===== src/rtl/batage_pkg.sv =====
// Shared types for the branch resolve unit: the funct3 encodings, the
// predictor-update entry, and the branch outcome function.
package batage_pkg;

    typedef enum logic [2:0] {
        F3_BEQ  = 3'b000,
        F3_BNE  = 3'b001,
        F3_BLT  = 3'b100,
        F3_BGE  = 3'b101,
        F3_BLTU = 3'b110,
        F3_BGEU = 3'b111
    } br_funct3_e;

    typedef struct packed {
        logic [31:0] pc;
        logic        taken;
        logic        mispred;
    } upd_entry_t;

    // Actual direction from the comparator flags; 010/011 never branch.
    function automatic logic resolve_taken(input logic [2:0] funct3,
                                           input logic       br_eq,
                                           input logic       br_lt);
        logic t;
        t = 1'b0;
        case (br_funct3_e'(funct3))
            F3_BEQ:           t = br_eq;
            F3_BNE:           t = !br_eq;
            F3_BLT,  F3_BLTU: t = br_lt;
            F3_BGE,  F3_BGEU: t = !br_lt;
            default:          t = 1'b0;
        endcase
        return t;
    endfunction

endpackage


===== src/rtl/branch_resolve_unit_if.sv =====
// Predictor-update channel: valid/ready handshake plus the head entry fields.
interface branch_resolve_unit_if;
    logic        upd_valid;
    logic        upd_ready;
    logic [31:0] upd_pc;
    logic        upd_taken;
    logic        upd_mispred;

    modport master (
        output upd_valid,
        output upd_pc,
        output upd_taken,
        output upd_mispred,
        input  upd_ready
    );

    modport slave (
        input  upd_valid,
        input  upd_pc,
        input  upd_taken,
        input  upd_mispred,
        output upd_ready
    );
endinterface


===== src/rtl/brq_update_fifo.sv =====
// Small FIFO holding resolved-branch updates until the predictor takes them.
// When full, a push is still accepted if a pop happens in the same cycle.
module brq_update_fifo
    import batage_pkg::*;
#(
    parameter int unsigned DEPTH = 4
) (
    input  logic       clk,
    input  logic       rst,
    input  logic       in_valid,
    output logic       in_ready,
    input  upd_entry_t in_data,
    output logic       out_valid,
    input  logic       out_ready,
    output upd_entry_t out_data
);

    localparam int unsigned AW = (DEPTH > 1) ? $clog2(DEPTH) : 1;
    localparam logic [AW:0] FULL_CNT = DEPTH[AW:0];

    upd_entry_t      mem_q [DEPTH];
    logic [AW-1:0]   wr_ptr_q, wr_ptr_d;
    logic [AW-1:0]   rd_ptr_q, rd_ptr_d;
    logic [AW:0]     count_q,  count_d;
    logic            full;
    logic            push;
    logic            pop;

    // Handshake and next-state computation.
    always_comb begin
        full      = (count_q == FULL_CNT);
        out_valid = (count_q != '0);
        in_ready  = !full || out_ready;
        push      = in_valid && in_ready;
        pop       = out_valid && out_ready;
        out_data  = mem_q[rd_ptr_q];

        wr_ptr_d  = push ? wr_ptr_q + 1'b1 : wr_ptr_q;
        rd_ptr_d  = pop  ? rd_ptr_q + 1'b1 : rd_ptr_q;
        count_d   = count_q;
        case ({push, pop})
            2'b10:   count_d = count_q + 1'b1;
            2'b01:   count_d = count_q - 1'b1;
            default: count_d = count_q;
        endcase
    end

    // Pointer and occupancy registers.
    always_ff @(posedge clk) begin
        if (rst) begin
            wr_ptr_q <= '0;
            rd_ptr_q <= '0;
            count_q  <= '0;
        end else begin
            wr_ptr_q <= wr_ptr_d;
            rd_ptr_q <= rd_ptr_d;
            count_q  <= count_d;
        end
    end

    // Entry storage; contents are don't-care while the slot is empty.
    always_ff @(posedge clk) begin
        if (push) begin
            mem_q[wr_ptr_q] <= in_data;
        end
    end

endmodule


===== src/rtl/branch_resolve_unit.sv =====
// Resolves EX-stage conditional branches: computes the actual direction,
// issues a one-cycle fetch redirect on mispredict, queues predictor updates
// and counts resolved / mispredicted branches.
module branch_resolve_unit
    import batage_pkg::*;
#(
    parameter int unsigned UPD_DEPTH = 4
) (
    input  logic                  clk,
    input  logic                  rst,
    input  logic                  ex_valid,
    input  logic                  ex_is_branch,
    input  logic [2:0]            ex_funct3,
    input  logic                  ex_BrEq,
    input  logic                  ex_BrLT,
    input  logic                  ex_pred_taken,
    input  logic [31:0]           ex_pc,
    input  logic [31:0]           ex_target,
    output logic                  br_un,
    output logic                  stall,
    output logic                  redirect_valid,
    output logic [31:0]           redirect_pc,
    branch_resolve_unit_if.master upd,
    output logic [31:0]           branch_cnt,
    output logic [31:0]           mispred_cnt
);

    logic        ex_branch;
    logic        taken;
    logic        mispred;
    logic        accept;
    logic        fifo_in_ready;
    logic        fifo_out_valid;
    upd_entry_t  fifo_in_data;
    upd_entry_t  fifo_out_data;

    logic        redirect_valid_q, redirect_valid_d;
    logic [31:0] redirect_pc_q,    redirect_pc_d;
    logic [31:0] branch_cnt_q,     branch_cnt_d;
    logic [31:0] mispred_cnt_q,    mispred_cnt_d;

    // Outcome, acceptance and next-state values for this EX cycle.
    always_comb begin
        br_un            = ex_funct3[1];
        ex_branch        = ex_valid && ex_is_branch;
        taken            = resolve_taken(ex_funct3, ex_BrEq, ex_BrLT);
        mispred          = taken ^ ex_pred_taken;
        stall            = ex_branch && !fifo_in_ready;
        accept           = ex_branch && fifo_in_ready && !rst;
        fifo_in_data     = '{pc: ex_pc, taken: taken, mispred: mispred};

        redirect_valid_d = accept && mispred;
        redirect_pc_d    = taken ? ex_target : ex_pc + 32'd4;
        branch_cnt_d     = branch_cnt_q + 32'd1;
        mispred_cnt_d    = mispred_cnt_q + 32'd1;
    end

    // Redirect pulse lasts exactly one cycle; its PC holds until the next one.
    always_ff @(posedge clk) begin
        if (rst) begin
            redirect_valid_q <= 1'b0;
            redirect_pc_q    <= '0;
        end else begin
            redirect_valid_q <= redirect_valid_d;
            if (redirect_valid_d) begin
                redirect_pc_q <= redirect_pc_d;
            end
        end
    end

    // Wrapping event counters, advanced only on accepted branches.
    always_ff @(posedge clk) begin
        if (rst) begin
            branch_cnt_q  <= '0;
            mispred_cnt_q <= '0;
        end else begin
            if (accept) begin
                branch_cnt_q <= branch_cnt_d;
            end
            if (accept && mispred) begin
                mispred_cnt_q <= mispred_cnt_d;
            end
        end
    end

    brq_update_fifo #(
        .DEPTH (UPD_DEPTH)
    ) u_fifo (
        .clk       (clk),
        .rst       (rst),
        .in_valid  (accept),
        .in_ready  (fifo_in_ready),
        .in_data   (fifo_in_data),
        .out_valid (fifo_out_valid),
        .out_ready (upd.upd_ready),
        .out_data  (fifo_out_data)
    );

    assign upd.upd_valid   = fifo_out_valid;
    assign upd.upd_pc      = fifo_out_data.pc;
    assign upd.upd_taken   = fifo_out_data.taken;
    assign upd.upd_mispred = fifo_out_data.mispred;

    assign redirect_valid  = redirect_valid_q;
    assign redirect_pc     = redirect_pc_q;
    assign branch_cnt      = branch_cnt_q;
    assign mispred_cnt     = mispred_cnt_q;

endmodule


===== src/flat_wrapper.sv =====
// flat-port wrapper written by rule: the top's interface ports become plain ports
module branch_resolve_unit_flat import batage_pkg::*;
#(
    parameter int unsigned UPD_DEPTH = 4
)
  (clk, rst, ex_valid, ex_is_branch, ex_funct3, ex_BrEq, ex_BrLT, ex_pred_taken, ex_pc, ex_target, br_un, stall, redirect_valid, redirect_pc, branch_cnt, mispred_cnt, upd_upd_valid, upd_upd_pc, upd_upd_taken, upd_upd_mispred, upd_upd_ready);
  branch_resolve_unit_if upd_i ();
  input  logic clk;
  input  logic rst;
  input  logic ex_valid;
  input  logic ex_is_branch;
  input  logic [2:0] ex_funct3;
  input  logic ex_BrEq;
  input  logic ex_BrLT;
  input  logic ex_pred_taken;
  input  logic [31:0] ex_pc;
  input  logic [31:0] ex_target;
  output logic br_un;
  output logic stall;
  output logic redirect_valid;
  output logic [31:0] redirect_pc;
  output logic [31:0] branch_cnt;
  output logic [31:0] mispred_cnt;
  output wire logic [$bits(upd_i.upd_valid)-1:0] upd_upd_valid;
  output wire logic [$bits(upd_i.upd_pc)-1:0] upd_upd_pc;
  output wire logic [$bits(upd_i.upd_taken)-1:0] upd_upd_taken;
  output wire logic [$bits(upd_i.upd_mispred)-1:0] upd_upd_mispred;
  input wire logic [$bits(upd_i.upd_ready)-1:0] upd_upd_ready;
  assign upd_upd_valid = upd_i.upd_valid;
  assign upd_upd_pc = upd_i.upd_pc;
  assign upd_upd_taken = upd_i.upd_taken;
  assign upd_upd_mispred = upd_i.upd_mispred;
  assign upd_i.upd_ready = upd_upd_ready;
  branch_resolve_unit #(.UPD_DEPTH(UPD_DEPTH)) u_core (.clk(clk), .rst(rst), .ex_valid(ex_valid), .ex_is_branch(ex_is_branch), .ex_funct3(ex_funct3), .ex_BrEq(ex_BrEq), .ex_BrLT(ex_BrLT), .ex_pred_taken(ex_pred_taken), .ex_pc(ex_pc), .ex_target(ex_target), .br_un(br_un), .stall(stall), .redirect_valid(redirect_valid), .redirect_pc(redirect_pc), .upd(upd_i), .branch_cnt(branch_cnt), .mispred_cnt(mispred_cnt));
endmodule

===== config.mk =====
export PLATFORM = asap7
export DESIGN_NAME = branch_resolve_unit_flat
export DESIGN_NICKNAME = d
export VERILOG_FILES = /design/src/rtl/batage_pkg.sv /design/src/rtl/branch_resolve_unit_if.sv /design/src/rtl/brq_update_fifo.sv /design/src/rtl/branch_resolve_unit.sv /design/src/flat_wrapper.sv
export SDC_FILE = /design/constraint.sdc
export NUM_CORES = 1
export LEC_CHECK = 0
export ABC_CLOCK_PERIOD_IN_PS = 680
export BUFFER_PORTS_ARGS = -buffer_cell BUFx3_ASAP7_75t_R
export CORE_ASPECT_RATIO = 0.7
export CORE_UTILIZATION = 40
export CORNER = BC
export DETAILED_ROUTE_END_ITERATION = 10
export GPL_TIMING_DRIVEN = 0
export PLACE_DENSITY = 0.62
export SLEW_MARGIN = 0
export SYNTH_ARGS = -nofsm -noshare
export SYNTH_HDL_FRONTEND = slang
export SYNTH_SLANG_ARGS = --single-unit

===== constraint.sdc =====
# times in ps, capacitances in fF
create_clock -name clk -period 680 [get_ports clk]
set_input_delay 0 -clock clk [delete_from_list [all_inputs] [get_ports clk]]
set_output_delay 0 -clock clk [all_outputs]
set_load 0.5 [all_outputs]

Word-level counts from Yosys, hierarchy flattened. Memories as Yosys holds them, arrays and structs flattened. A register that Yosys moved wholly into a read port is not among the register bits. Cells that the tools add are included.

Memories kept: 1. Memory bits (writable): 136. Register bits: 104. Output and inout bits: 134. Logic and storage cells: 49.

Memory list: u_core.u_fifo.mem_q (words 4, width 34, rd ports 1, clocked after Yosys merged registers in 1, wr ports 1, line brq_update_fifo.sv:21) `upd_entry_t mem_q [DEPTH];`.

Reductions and logical operators: 18. Bitwise operators: 1. Add/sub/neg operators: 7. Equal/unequal tests: 8. Multiplexer cells: 7.

Operator list (count): 32-bit by 1-bit adder with 32-bit output, second input constant (2); 32-bit by 3-bit adder with 32-bit output, second input constant (1); 32-bit 2-to-1 mux (1); 3-bit equality test, second input constant (5); 1-bit logical AND (7); 3-bit case mux with 2 select lines (1); 1-bit logical NOT (5); 2-bit by 1-bit adder with 2-bit output, second input constant (2); 2-bit 2-to-1 mux (2); 1-bit case mux with 4 select lines (1); 2-bit OR reduction (2); 3-bit by 1-bit adder with 3-bit output, second input constant (1); 3-bit by 1-bit equality test with 1-bit output, second input constant (1); 3-bit logical NOT (1); 3-bit nonzero test (1); 3-bit by 1-bit subtractor with 3-bit output, second input constant (1); 2-bit by 1-bit equality test with 1-bit output, second input constant (1); 2-bit equality test, second input constant (1); 1-bit 2-to-1 mux (2); 2-bit nonzero test (1); 1-bit logical OR (1); 1-bit XOR (1).

Logic depth before layout (Yosys ltp). Gate-level depths: netlist (run 1).

Word-level depth: 8. Depth in mapped cells: 10.

Hierarchy. From an unflattened synthesis (run 1), not the netlist that was laid out.

Cell total of the unflattened synthesis: 1511. Area total of the unflattened synthesis: 183.358 um^2.

By module, submodules not included: brq_update_fifo (area each 99.829 um^2, times used 1, cells each 831); branch_resolve_unit (area each 83.529 um^2, times used 1, cells each 680).

Worst setup path after synthesis (run 1). Ideal clock, no wire load.

Path kind: flip-flop to flip-flop. Start: reg u_core.branch_cnt_q[12] (netlist: u_core.branch_cnt[12]). End: reg u_core.branch_cnt_q[28] (netlist: u_core.branch_cnt[28]). Slack: 442.6 ps. Stages on the path, launching flop included: 8. Arrival: 222.5 ps. Path buffers: 1. Library setup time: 14.9 ps. Cell sequence: DFFHQNx1 -> OR3x1 -> BUFx6f -> OR4x2 -> OR5x1 -> OR4x1 -> XNOR2x1 -> AND2x4.

Longest elaborated chain between the ends: 1.

Ends and longest elaborated chain: from (decl) (line branch_resolve_unit.sv:39) `logic [31:0] branch_cnt_q, branch_cnt_d;`; from (signal assigned) (line branch_resolve_unit.sv:78) `branch_cnt_q <= branch_cnt_d;`; 32-bit by 1-bit adder with 32-bit output (line branch_resolve_unit.sv:54) `branch_cnt_d = branch_cnt_q + 32'd1;`.

Every way passes these cells. A chain may end at the register's enable or synchronous reset.

Worst setup path in the final report (run 1).
Start: reg u_core.u_fifo.count_q[1]. End: mem u_core.u_fifo.mem_q[3][7] (netlist name).

Longest elaborated chain between the ends: 8.

Ends and longest elaborated chain: from (decl) (line brq_update_fifo.sv:24) `logic [AW:0] count_q, count_d;`; from (signal assigned) (line brq_update_fifo.sv:57) `count_q <= count_d;`; 3-bit equality test * (line brq_update_fifo.sv:31) `full = (count_q == FULL_CNT);`; 1-bit logical NOT * (line brq_update_fifo.sv:33) `in_ready = !full || out_ready;`; 1-bit logical OR * (line brq_update_fifo.sv:33); 1-bit logical AND (2 in series) (line branch_resolve_unit.sv:49) `accept = ex_branch && fifo_in_ready && !rst;`; 1-bit logical AND * (line brq_update_fifo.sv:34) `push = in_valid && in_ready;`; 1-bit 2-to-1 mux * (line brq_update_fifo.sv:63) `if (push) begin`; 1-bit 2-to-1 mux (implied by the code) * (line brq_update_fifo.sv:64) `mem_q[wr_ptr_q] <= in_data;`; to (decl) (line brq_update_fifo.sv:21).

Mark *: on every way between the ends. The rest lies on a longest branch, timed or not.

==> load_flow_metrics.sql, run 1 <==
INSERT INTO impl_metrics (metric_group, metric, value, unit) VALUES
('clock_network', 'cts_root_buf', 'BUFx8_ASAP7_75t_R', ''),
('power_and_ir_drop', 'power.density', '7380', 'nW/um^2'),
('routing', 'length_of_routed_m3_wiring', '2.30', 'mm'),
('routing', 'drt_drc', '0', ''),
('routing', 'm4_wirelength', '459', 'um'),
('global_routing', 'grt_max_degree', '26', ''),
('timing', 'timing.final.crit_period', '266', 'ps'),
('logic_synthesis', 'postSynthAreaPerCell', '0.123', 'um^2'),
('worst_setup_path', 'critPathBufInv', '5', ''),
('clock_network', 'path_clk_slew', '15', 'ps'),
('placed_design', 'place.gp.congestion', '0.568', ''),
('logic_synthesis', 'syn-instance-count', '1467', ''),
('clock_network', 'cts_buffer_depth', '3', ''),
('routing', 'm2_length', '2.05', 'mm'),
('timing', 'final.period_utilization', '39.2', '%'),
('routing', 'route.final.wire_length', '5.01', 'mm'),
('logic_synthesis', 'synthFlopType', 'DFFHQNx1_ASAP7_75t_R', ''),
('global_routing', 'grtUsageTotal', '10.9', '%'),
('timing', 'timing.max_slew.rel_slack', '75.9', '%'),
('final_layout', 'layout.nets', '2023', ''),
('worst_setup_path', 'worst_path_dominant_cell_family', 'buffers and inverters', ''),
('timing', 'achievable-frequency', '3750', 'MHz'),
('die', 'die_y', '19.8', 'um'),
('die', 'number_of_i_o_pins', '209', ''),
('routing', 'drt_iter0_drc', '325', ''),
('worst_setup_path', 'crit_path_max_incr_delay', '50', 'ps'),
('routing', 'post_drt_wl_per_cell', '2.36', 'um'),
('routing', 'route.top_layer_used', 'M5', ''),
('die', 'dieArea', '541', 'um^2'),
('placed_design', 'placement.cell_area', '202', 'um^2'),
('logic_synthesis', 'synth_area_leaders', 'DFFHQNx1_ASAP7_75t_R 39%, AO21x1_ASAP7_75t_R 12%, NOR2x1_ASAP7_75t_R 9.2%, INVx1_ASAP7_75t_R 4.4%, XNOR2x2_ASAP7_75t_R 3.5%', ''),
('power_and_ir_drop', 'leakagePower', '0.150', 'uW'),
('worst_setup_path', 'crit_top_cell', 'BUFx3_ASAP7_75t_R', ''),
('timing', 'number_of_setup_violations_in_the_final_report', '0', ''),
('global_routing', 'vias_in_the_first_global_route', '13800', ''),
('die', 'fp.dieW', '27.4', 'um'),
('worst_setup_path', 'critical_path.slowest_cell', 'DFFHQNx1_ASAP7_75t_R', ''),
('timing', 'timing_worst_slew_pin_value', '77.2', 'ps'),
('logic_synthesis', 'syn_nets', '1542', ''),
('timing', 'final.setup_skew', '6.39', 'ps'),
('timing', 'setup_tns', '0', 'ps'),
('worst_setup_path', 'cp_data_required_time', '736', 'ps'),
('clock_network', 'numClockSinks', '242', ''),
('final_layout', 'drive_gt1_share', '40.4', '%'),
('logic_synthesis', 'synth.cell_area', '180', 'um^2'),
('power_and_ir_drop', 'vdd_drop_max', '0.00227', 'V'),
('worst_setup_path', 'maximum_fanout_count_along_the_critical_path', '10', ''),
('outcome', 'outcome', 'finished clean', ''),
('routing', 'detail_route.first_pass.iterations', '4', ''),
('clock_network', 'post_cts_resize_count', '0', ''),
('routing', 'route.vias.total', '15200', ''),
('global_routing', 'global_route_wire_length_before_repair', '7.46', 'mm'),
('clock_network', 'cts_inserted_buffers', '15', ''),
('logic_synthesis', 'postSynth.asyncResetShare', '0', '%'),
('clock_network', 'htree_levels', '1', ''),
('logic_synthesis', 'yosysTopAreaCell', 'DFFHQNx1_ASAP7_75t_R', ''),
('die', 'rows', '65', ''),
('final_layout', 'layout-area-overhead-vs-synth', '26.5', '%'),
('die', 'coreArea', '444', 'um^2'),
('logic_synthesis', 'synth.distinct_cells', '38', ''),
('placed_design', 'pre_cts_slack', '428', 'ps'),
('timing', 'grt_setup_unrepaired', 'no', ''),
('logic_synthesis', 'synth-warning-count', '1', ''),
('timing', 'finalWorstSetupSlack', '414', 'ps'),
('worst_setup_path', 'critical_path.endpoint_type', 'flip-flop', ''),
('timing', 'drv_slew', '0', ''),
('placed_design', 'dpl.hpwl', '3.55', 'mm'),
('worst_hold_path', 'min_path_type', 'input port to flip-flop', ''),
('global_routing', 'globalRoute.totalOverflow', '0', ''),
('worst_setup_path', 'critical_path.cell_chain', 'AND2x2, AO21x1, BUFx3, NOR2x2, AND3x1, BUFx3, BUFx3, BUFx3, AO21x1, BUFx2', ''),
('logic_synthesis', 'yosys_register_bits', '242', '');
-- registers in the layout, summed over array words and instances (netlist names), named ones only --
signal and count:
u_core.u_fifo.count_q 3, u_core.u_fifo.rd_ptr_q 2, u_core.u_fifo.mem_q 136, u_core.redirect_pc 32
u_core.u_fifo.wr_ptr_q 2, u_core.branch_cnt 32, u_core.redirect_valid 1, u_core.mispred_cnt 32
-- layout make-up --
class	count	area, um^2
repair buffers	464	36.6
clock buffers	21	5.79
well taps	163	4.75
flip-flops and latches	242	70.6
inverters	181	7.93
multi-input cells	932	92.7
fillers	2491	216
plain buffers	112	9.29
clock inverters	5	0.744
-- where the power goes --
| part | internal, uW | switching (uW) | leakage (uW) |
|---|---|---|---|
| logic | 298 | 195 | 0.107 |
| registers | 675 | 63.0 | 0.0369 |
| clock network | 246 | 210 | 0.00619 |
| total | 1220 | 468 | 0.150 |
-- cells in the final DEF, fill, tap and decap left out, types with 3 or more instances in the layout --
cell	synthesis	layout
AND2x2_ASAP7_75t_R	39	39
AND2x4_ASAP7_75t_R	3	3
AND3x1_ASAP7_75t_R	52	52
AND4x1_ASAP7_75t_R	22	22
AND5x1_ASAP7_75t_R	10	10
AO211x2_ASAP7_75t_R	3	3
AO21x1_ASAP7_75t_R	240	240
AO221x1_ASAP7_75t_R	6	6
AO32x1_ASAP7_75t_R	10	10
AOI211x1_ASAP7_75t_R	4	4
AOI21x1_ASAP7_75t_R	13	13
BUFx16f_ASAP7_75t_R	0	12
BUFx2_ASAP7_75t_R	79	354
BUFx3_ASAP7_75t_R	22	212
BUFx4f_ASAP7_75t_R	4	6
BUFx6f_ASAP7_75t_R	6	6
BUFx8_ASAP7_75t_R	0	3
DFFHQNx1_ASAP7_75t_R	242	242
INVx1_ASAP7_75t_R	180	180
INVx3_ASAP7_75t_R	0	3
NAND2x1_ASAP7_75t_R	66	66
NAND3x1_ASAP7_75t_R	3	3
NOR2x1_ASAP7_75t_R	189	189
NOR3x1_ASAP7_75t_R	6	6
OA211x2_ASAP7_75t_R	52	52
OA21x2_ASAP7_75t_R	25	25
OAI21x1_ASAP7_75t_R	25	25
OR2x2_ASAP7_75t_R	11	11
OR3x1_ASAP7_75t_R	53	53
OR4x1_ASAP7_75t_R	31	31
OR5x1_ASAP7_75t_R	8	8
XNOR2x1_ASAP7_75t_R	4	4
XNOR2x2_ASAP7_75t_R	39	39
XOR2x2_ASAP7_75t_R	11	11
-- worst reg2reg max path, stage by stage, from the launching register on --
cell                  delay (ps)
DFFHQNx1_ASAP7_75t_R          50
AND2x2_ASAP7_75t_R            27
AO21x1_ASAP7_75t_R            18
BUFx3_ASAP7_75t_R             21
NOR2x2_ASAP7_75t_R            18
AND3x1_ASAP7_75t_R            20
BUFx3_ASAP7_75t_R             17
BUFx3_ASAP7_75t_R             25
BUFx3_ASAP7_75t_R             31
AO21x1_ASAP7_75t_R            19
BUFx2_ASAP7_75t_R             13
-- cells by family after synthesis --
| logic type | synth area share [%] |
|---|---|
| AND/OR/NAND/NOR | 25.5 |
| buffers and inverters | 9.54 |
| flip-flops | 39.1 |
| AO/OA/AOI/OAI | 21.1 |
| XOR/XNOR | 4.83 |
-- timing repair --
item,4_1_cts,5_1_grt
hold buffers,274,0
endpoints found under the hold margin,179,0
setup buffers,0,0
-- final timing paths --
check | startpoint | endpoint | slack, ps | cells past startpoint
setup / recovery | u_core.u_fifo.count_q[1] | u_core.u_fifo.mem_q[3][7] | 414 | 10
hold / removal | ex_pc[6] | u_core.u_fifo.mem_q[1][8] | 5 | 6
setup reg to reg | u_core.u_fifo.count_q[1] | u_core.u_fifo.mem_q[3][7] | 414 | 10
hold reg to reg | u_core.mispred_cnt[7] | u_core.mispred_cnt[7] | 41 | 1
-- per-layer routing --
metal	global-route usage (%)	vias up
M4	2.83	193
M1	-	5826
M2	26.0	8220
M5	2.43	0
M7	0	-
M6	0	0
M3	21.5	920
-- metrics by stage --
stage / hold slack (ps) / total power (uW) / std cells / util, %
final: 4.75 / 1690 / 2120 / 51.4
after global routing: 1.27 / 1730 / 2120 / 51.4
after CTS: 0.578 / 1690 / 2120 / 51.4
after detailed placement: 20.1 / 1200 / 1820 / 45.4
after global placement: 19.9 / 1200 / 1820 / 45.4
after floorplan: 3.58 / 1070 / 1467 / -
Note: power is estimated with default switching activity, not from simulation.
==> run 2: changes to the inputs <==
--- a/config.mk
+++ b/config.mk
@@ -5,14 +5,14 @@
 export SDC_FILE = /design/constraint.sdc
 export NUM_CORES = 1
 export LEC_CHECK = 0
-export ABC_CLOCK_PERIOD_IN_PS = 680
+export ABC_CLOCK_PERIOD_IN_PS = 220
 export BUFFER_PORTS_ARGS = -buffer_cell BUFx3_ASAP7_75t_R
 export CORE_ASPECT_RATIO = 0.7
 export CORE_UTILIZATION = 40
 export CORNER = BC
 export DETAILED_ROUTE_END_ITERATION = 10
 export GPL_TIMING_DRIVEN = 0
-export PLACE_DENSITY = 0.62
+export PLACE_DENSITY = 0.64
 export SLEW_MARGIN = 0
 export SYNTH_ARGS = -nofsm -noshare
 export SYNTH_HDL_FRONTEND = slang
==> constraint.sdc (replaced) <==
# times in ps, capacitances in fF
create_clock -name clk -period 220 [get_ports clk]
set_input_delay 0 -clock clk [delete_from_list [all_inputs] [get_ports clk]]
set_output_delay 0 -clock clk [all_outputs]
set_load 0.5 [all_outputs]
==> run 2 against run 1 <==
Effect of this change: the run now ends with negative setup slack unresolved; die area did not move; power grew to 3.1 times the previous value; combinational power increased to 3.2 times the previous value; design area up 2.9%; largest power group unchanged.
==> load_flow_metrics.sql, run 2 (synthesis gave the netlist of run 1 again) <==
INSERT INTO impl_metrics (metric_group, metric, value, unit) VALUES
('worst_setup_path', 'crit_path_max_incr_delay', '43', 'ps'),
('worst_hold_path', 'whs_endpoint', 'u_core.u_fifo.mem_q[0][11]', ''),
('final_layout', 'layout-area-overhead-vs-synth', '30.2', '%'),
('final_layout', 'layout_commonest_cell', 'BUFx2_ASAP7_75t_R', ''),
('global_routing', 'global_route_wire_length_before_repair', '7.48', 'mm'),
('routing', 'route.final.wire_length', '5.13', 'mm'),
('worst_hold_path', 'whs_path_depth', '5', ''),
('clock_network', 'htree_levels', '1', ''),
('routing', 'drt_iter0_drc', '307', ''),
('global_routing', 'grt_busiest_layer', 'M2', ''),
('global_routing', 'grtUsageTotal', '10.9', '%'),
('die', 'dieArea', '541', 'um^2'),
('worst_setup_path', 'worst_r2r_endpoint', 'u_core.branch_cnt[27]', ''),
('global_routing', 'vias_in_the_first_global_route', '13700', ''),
('timing', 'number_of_setup_violations_in_the_final_report', '15', ''),
('die', 'fp.dieW', '27.4', 'um'),
('worst_hold_path', 'hold_path_startpoint', 'ex_pc[9]', ''),
('worst_setup_path', 'cp_arrival', '286', 'ps'),
('worst_setup_path', 'critical_path.endpoint_type', 'flip-flop', ''),
('placed_design', 'number_of_buffers_added_on_ports', '190', ''),
('clock_network', 'numClockSinks', '242', ''),
('die', 'coreArea', '444', 'um^2'),
('timing', 'timing.max_slew.rel_slack', '78.6', '%'),
('worst_setup_path', 'critical_path.cell_chain', 'OR4x1, OR3x1, OR5x1, BUFx6f, BUFx12f, OR4x1, XNOR2x1, AND2x4', ''),
('flow_run', 'timing.max_cap.violations', '0', ''),
('power_and_ir_drop', 'vdd_drop_max', '0.00938', 'V'),
('final_layout', 'largest-register', 'u_core.u_fifo.mem_q', ''),
('final_layout', 'layout.nets', '2056', ''),
('placed_design', 'dpl.hpwl', '3.54', 'mm'),
('routing', 'via_per_inst', '7.17', ''),
('global_routing', 'globalRoute.totalOverflow', '0', ''),
('timing', 'final.setup_skew', '5.54', 'ps'),
('timing', 'timing.final.crit_period', '226', 'ps'),
('worst_setup_path', 'maximum_fanout_count_along_the_critical_path', '5', ''),
('worst_setup_path', 'critical_path.slowest_cell', 'DFFHQNx2_ASAP7_75t_R', ''),
('routing', 'route.vias.total', '15400', ''),
('routing', 'post_drt_wl_per_cell', '2.38', 'um'),
('timing', 'timing_worst_slew_pin_value', '68.6', 'ps'),
('global_routing', 'gr-usage-m2', '27.0', '%'),
('timing', 'final.period_utilization', '103', '%'),
('outcome', 'outcome', 'finished with violations', ''),
('timing', 'achievable-frequency', '4430', 'MHz'),
('final_layout', 'antennaDiodeCount', '0', ''),
('worst_setup_path', 'r2r_setup_slack', '-6', 'ps'),
('final_layout', 'number_of_flip_flops_in_the_largest_register', '136', ''),
('power_and_ir_drop', 'total_power', '5140', 'uW'),
('clock_network', 'cts_inserted_buffers', '14', ''),
('die', 'start_util', '40.6', '%'),
('outcome', 'failed_checks', 'negative setup slack', ''),
('die', 'number_of_i_o_pins', '209', ''),
('worst_setup_path', 'crit_top_cell', 'OR4x1_ASAP7_75t_R', ''),
('routing', 'drt_drc', '0', ''),
('routing', 'detail_route.first_pass.iterations', '4', ''),
('final_layout', 'postLayoutCoreUtil', '52.9', '%'),
('global_routing', 'grt_max_degree', '26', ''),
('clock_network', 'cts_root_buf', 'BUFx8_ASAP7_75t_R', ''),
('worst_setup_path', 'rr_startpoint', 'u_core.branch_cnt[5]', ''),
('timing', 'hold_violations', '0', ''),
('die', 'rows', '65', ''),
('clock_network', 'clk-insertion-delay-late', '65', 'ps'),
('timing', 'finalWorstSetupSlack', '-5.71', 'ps'),
('global_routing', 'grtUsagem3', '21.2', '%'),
('final_layout', 'drive_gt1_share', '42.1', '%'),
('placed_design', 'placedCellCount', '1820', ''),
('worst_setup_path', 'setup.worst_path.class', 'flip-flop to flip-flop', ''),
('power_and_ir_drop', 'power.density', '21900', 'nW/um^2'),
('placed_design', 'place.gp.congestion', '0.568', ''),
('final_layout', 'final_cell_mix', '287 x BUFx2_ASAP7_75t_R, 270 x BUFx3_ASAP7_75t_R, 239 x AO21x1_ASAP7_75t_R', ''),
('final_layout', 'layoutNonFillerInstCount', '2151', ''),
('routing', 'antenna_left', '0', ''),
('worst_setup_path', 'startpoint_type', 'flip-flop', ''),
('clock_network', 'path_clk_slew', '17', 'ps'),
('worst_setup_path', 'reg2regPathDepth', '8', ''),
('timing', 'drv_slew', '0', ''),
('die', 'die_y', '19.8', 'um'),
('global_routing', 'gr-usage-m4', '2.70', '%'),
('worst_hold_path', 'min_path_type', 'input port to flip-flop', ''),
('clock_network', 'cts_buffer_depth', '3', ''),
('timing', 'grt_setup_unrepaired', 'yes', ''),
('clock_network', 'tritoncts_clock_tree', 'done', ''),
('worst_setup_path', 'cp_data_required_time', '281', 'ps'),
('power_and_ir_drop', 'leakagePower', '0.164', 'uW');
==> run 2: through the flow <==
stage	area, um^2	TNS, ps	worst slack, ps	hold slack (ps)
floorplan	181	-62.3	-17.1	3.58
global placement	202	-2220	-31.3	21.3
detailed placement	202	-2335	-31.0	21.3
CTS	229	-38.5	-9.44	0.131
global route	235	-317	-11.8	0.172
finish	235	-24.4	-5.71	0.986
==> run 2: report_power, final <==
group	switching [uW]	total, uW	internal [uW]
combinational	618	1580	957
sequential	194	2280	2090
clock	613	1290	676
==> run 2: worst max-delay path by stage <==
stage,from,to,slack [ps],cells past startpoint
4_1_cts,u_core.branch_cnt[5],u_core.branch_cnt[27],-9,8
3_3_place_gp,u_core.branch_cnt[12],u_core.branch_cnt[28],-31,7
2_1_floorplan,u_core.branch_cnt[12],u_core.branch_cnt[28],-17,7
6_report,u_core.branch_cnt[5],u_core.branch_cnt[27],-6,8
3_5_place_dp,u_core.branch_cnt[12],u_core.branch_cnt[28],-31,7
5_1_grt,u_core.branch_cnt[6],u_core.branch_cnt[27],-12,8
==> run 2: layout make-up <==
cell class              count  area (um^2)
fillers                  2374          209
multi-input cells         932         93.0
flip-flops and latches    242         70.7
repair buffers            503         41.5
plain buffers             107         11.5
inverters                 181         8.02
clock buffers              21         5.35
well taps                 163         4.75
clock inverters             2        0.219
==> run 2: metal layers <==
metal	wire, um	up-vias
M7	0	-
M6	0	0
M5	162	2
M4	528	173
M3	2330	1011
M2	2110	8350
M1	-	5890
==> run 2: worst max-delay path: cells and delay by family (launching register included) <==
kind / cells / cell delay [ps]
and+or+nand+nor: 5 / 128
DFF: 1 / 43
buffers and inverters: 2 / 32
xor gates and xnor gates: 1 / 18
==> run 2: what timing repair did <==
item                                    CTS  global route
gates resized for setup                  47            61
endpoints found under the hold margin   177             6
endpoints found under the setup margin  196           219
hold buffers                            235             6
pin swaps                                 8            17
cloned                                    2             4
setup buffers                            30            42
==> run 3: changes to the inputs <==
--- a/config.mk
+++ b/config.mk
@@ -13,6 +13,7 @@
 export DETAILED_ROUTE_END_ITERATION = 10
 export GPL_TIMING_DRIVEN = 0
 export PLACE_DENSITY = 0.64
+export RECOVER_POWER = 50
 export SLEW_MARGIN = 0
 export SYNTH_ARGS = -nofsm -noshare
 export SYNTH_HDL_FRONTEND = slang
==> run 3 against run 2 <==
Effect of this change: the run still ends with negative setup slack unresolved; die area did not move; sequential cell count did not move; cell count did not move; critical path depth rose by 1; worst setup slack improved by 0.52 ps; global-route usage did not move; routed wire length barely moved; design area fell by 0.61%; core utilization fell by 0.32 points; non-clock buffer count did not move; worst hold slack got worse by 0.35 ps; largest cell class unchanged.
==> load_flow_metrics.sql, run 3 (synthesis gave the netlist of run 1 again) <==
INSERT INTO impl_metrics (metric_group, metric, value, unit) VALUES
('worst_setup_path', 'worst_r2r_endpoint', 'u_core.branch_cnt[27]', ''),
('power_and_ir_drop', 'vdd_drop_max', '0.00938', 'V'),
('timing', 'timing_worst_slew_pin_value', '71.6', 'ps'),
('worst_setup_path', 'critical_path.endpoint_type', 'flip-flop', ''),
('die', 'number_of_i_o_pins', '209', ''),
('global_routing', 'global_route_wire_length_before_repair', '7.48', 'mm'),
('timing', 'timing.max_slew.rel_slack', '77.6', '%'),
('clock_network', 'htree_levels', '1', ''),
('outcome', 'outcome', 'finished with violations', ''),
('worst_setup_path', 'r2r_setup_slack', '-5', 'ps'),
('placed_design', 'placedCellCount', '1820', ''),
('timing', 'hold_violations', '0', ''),
('clock_network', 'cts_buffer_depth', '3', ''),
('routing', 'drt_drc', '0', ''),
('final_layout', 'layout.nets', '2056', ''),
('routing', 'antenna_left', '0', ''),
('final_layout', 'layoutNonFillerInstCount', '2151', ''),
('global_routing', 'grt_max_degree', '26', ''),
('worst_setup_path', 'cp_arrival', '286', 'ps'),
('timing', 'achievable-frequency', '4440', 'MHz'),
('placed_design', 'number_of_buffers_added_on_ports', '190', ''),
('global_routing', 'vias_in_the_first_global_route', '13700', ''),
('power_and_ir_drop', 'power.density', '22000', 'nW/um^2'),
('worst_setup_path', 'rr_startpoint', 'u_core.u_fifo.count_q[0]', ''),
('power_and_ir_drop', 'power_frac_clock', '25.1', '%'),
('power_and_ir_drop', 'netSwitchingFraction', '27.7', '%'),
('die', 'fp.dieW', '27.4', 'um'),
('timing', 'finalWorstSetupSlack', '-5.19', 'ps'),
('final_layout', 'fillcell_total', '2423', ''),
('final_layout', 'final_cell_mix', '383 x BUFx2_ASAP7_75t_R, 239 x AO21x1_ASAP7_75t_R, 235 x DFFHQNx1_ASAP7_75t_R', ''),
('clock_network', 'numClockSinks', '242', ''),
('clock_network', 'tritoncts_clock_tree', 'done', ''),
('global_routing', 'grtUsageTotal', '10.9', '%'),
('clock_network', 'cts_root_buf', 'BUFx8_ASAP7_75t_R', ''),
('worst_setup_path', 'crit_top_cell', 'AND2x4_ASAP7_75t_R', ''),
('worst_setup_path', 'cp_data_required_time', '281', 'ps'),
('worst_setup_path', 'maximum_fanout_count_along_the_critical_path', '5', ''),
('final_layout', 'layout-area-overhead-vs-synth', '29.4', '%'),
('placed_design', 'dpl.hpwl', '3.54', 'mm'),
('final_layout', 'layout_commonest_cell', 'BUFx2_ASAP7_75t_R', ''),
('placed_design', 'place.gp.congestion', '0.568', ''),
('clock_network', 'clk-insertion-delay-late', '65', 'ps'),
('clock_network', 'cts_inserted_buffers', '14', ''),
('power_and_ir_drop', 'leakagePower', '0.161', 'uW'),
('worst_setup_path', 'setup.worst_path.class', 'flip-flop to flip-flop', ''),
('routing', 'route.final.wire_length', '5.13', 'mm'),
('worst_setup_path', 'critical_path.cell_chain', 'BUFx4, AND2x4, AO211x2, OR5x1, BUFx6f, BUFx12f, OR4x1, XNOR2x1, AND2x4', ''),
('timing', 'final.period_utilization', '102', '%'),
('timing', 'timing.final.crit_period', '225', 'ps'),
('outcome', 'failed_checks', 'negative setup slack', ''),
('timing', 'drv_slew', '0', ''),
('die', 'rows', '65', ''),
('final_layout', 'drive_gt1_share', '42.1', '%'),
('worst_setup_path', 'startpoint', 'u_core.u_fifo.count_q[0]', ''),
('worst_setup_path', 'worst_setup_path_endpoint', 'u_core.branch_cnt[27]', ''),
('power_and_ir_drop', 'share_seq_of_total_power', '44.4', '%'),
('placed_design', 'placement.cell_area', '202', 'um^2'),
('timing', 'final.setup_skew', '5.74', 'ps'),
('routing', 'post_drt_wl_per_cell', '2.39', 'um'),
('routing', 'via_per_inst', '7.18', ''),
('global_routing', 'globalRoute.totalOverflow', '0', ''),
('worst_setup_path', 'startpoint_type', 'flip-flop', ''),
('worst_setup_path', 'crit_path_max_incr_delay', '38', 'ps'),
('routing', 'drt_iter0_drc', '330', ''),
('routing', 'route.vias.total', '15400', ''),
('die', 'die_y', '19.8', 'um'),
('flow_run', 'timing.max_cap.violations', '0', ''),
('power_and_ir_drop', 'pwr-share-comb', '30.5', '%'),
('final_layout', 'number_of_flip_flops_in_the_largest_register', '136', ''),
('die', 'dieArea', '541', 'um^2'),
('timing', 'setup_tns', '-30.0', 'ps'),
('final_layout', 'largest-register', 'u_core.u_fifo.mem_q', ''),
('final_layout', 'post-route-cell-area', '234', 'um^2'),
('power_and_ir_drop', 'power_report.internal_total', '3710', 'uW'),
('timing', 'number_of_setup_violations_in_the_final_report', '19', ''),
('routing', 'detail_route.first_pass.iterations', '5', ''),
('power_and_ir_drop', 'switching_power', '1420', 'uW'),
('final_layout', 'antennaDiodeCount', '0', ''),
('worst_setup_path', 'critical_path.slowest_cell', 'OR5x1_ASAP7_75t_R', ''),
('die', 'coreArea', '444', 'um^2'),
('worst_setup_path', 'reg2regPathDepth', '9', ''),
('timing', 'grt_setup_unrepaired', 'yes', ''),
('die', 'start_util', '40.6', '%'),
('worst_hold_path', 'min_path_type', 'input port to flip-flop', ''),
('clock_network', 'path_clk_slew', '19', 'ps');
## run 3: changes by cell type in the layout (fill, tap and decap cells not counted)
cell / previous run / this run
BUFx3_ASAP7_75t_R: 270 / 174
BUFx6f_ASAP7_75t_R: 32 / 31
BUFx2_ASAP7_75t_R: 287 / 383
BUFx4_ASAP7_75t_R: 2 / 3
## run 3: power by group through the flow
stage                     registers [uW]  logic [uW]  clock network, uW
after CTS                           2280        1510               1290
final                               2280        1570               1290
after global placement              2340        1380                  0
after detailed placement            2340        1390                  0
after floorplan                     2320         996                  0
after global routing                2290        1640               1340
## run 3: critical path: cells and delay by family (launching register included)
kind	cells	cell delay [ps]
AOI/OAI and AO/OA	1	20
xor gates and xnor gates	1	18
buffers and inverters	3	53
DFF	1	35
and+or+nand+nor	4	95
## run 3: layout make-up
type	count	area (um^2)	area share [%]
multi-input cells	932	93.0	39.8
well taps	163	4.75	2.04
inverters	181	8.02	3.43
plain buffers	107	11.5	4.91
clock buffers	21	5.35	2.29
flip-flops and latches	242	70.7	30.3
clock inverters	2	0.219	0.0936
repair buffers	503	40.1	17.2
## run 3: metrics by stage
step	hold slack [ps]	util [%]	total power, uW	setup slack, ps
global route	0.172	52.5	5260	-11.8
CTS	0.131	51.5	5090	-9.44
finish	0.634	52.5	5140	-5.19
floorplan	3.58	-	3320	-17.1
global placement	21.3	45.5	3720	-31.3
detailed placement	21.3	45.5	3730	-31.0
## run 3: repair_timing
item,in CTS,in global routing
gates resized for setup,47,61
hold buffers,235,6
pin swaps,8,17
gates cloned,2,4
hold endpoints to repair,177,6
setup buffers,30,42
setup endpoints to repair,196,219
## run 3: layer usage
| layer | up-vias | global-route usage (%) | wire [um] |
|---|---|---|---|
| M1 | 5890 | - | - |
| M2 | 8348 | 27.0 | 2110 |
| M6 | 0 | 0 | 0 |
| M5 | 2 | 1.96 | 151 |
| M7 | - | 0 | 0 |
| M4 | 175 | 2.70 | 526 |
| M3 | 1025 | 21.2 | 2340 |
## run 3: worst min path at each step
stage / startpoint / endpoint / depth (start not counted)
final: ex_pc[9] / u_core.u_fifo.mem_q[0][11] / 5
after global routing: ex_pc[18] / u_core.u_fifo.mem_q[1][20] / 5
after CTS: ex_pc[9] / u_core.u_fifo.mem_q[1][11] / 5
after detailed placement: ex_pc[30] / u_core.u_fifo.mem_q[2][32] / 2
after global placement: ex_pc[30] / u_core.u_fifo.mem_q[0][32] / 2
after floorplan: ex_pc[0] / u_core.u_fifo.mem_q[0][2] / 1
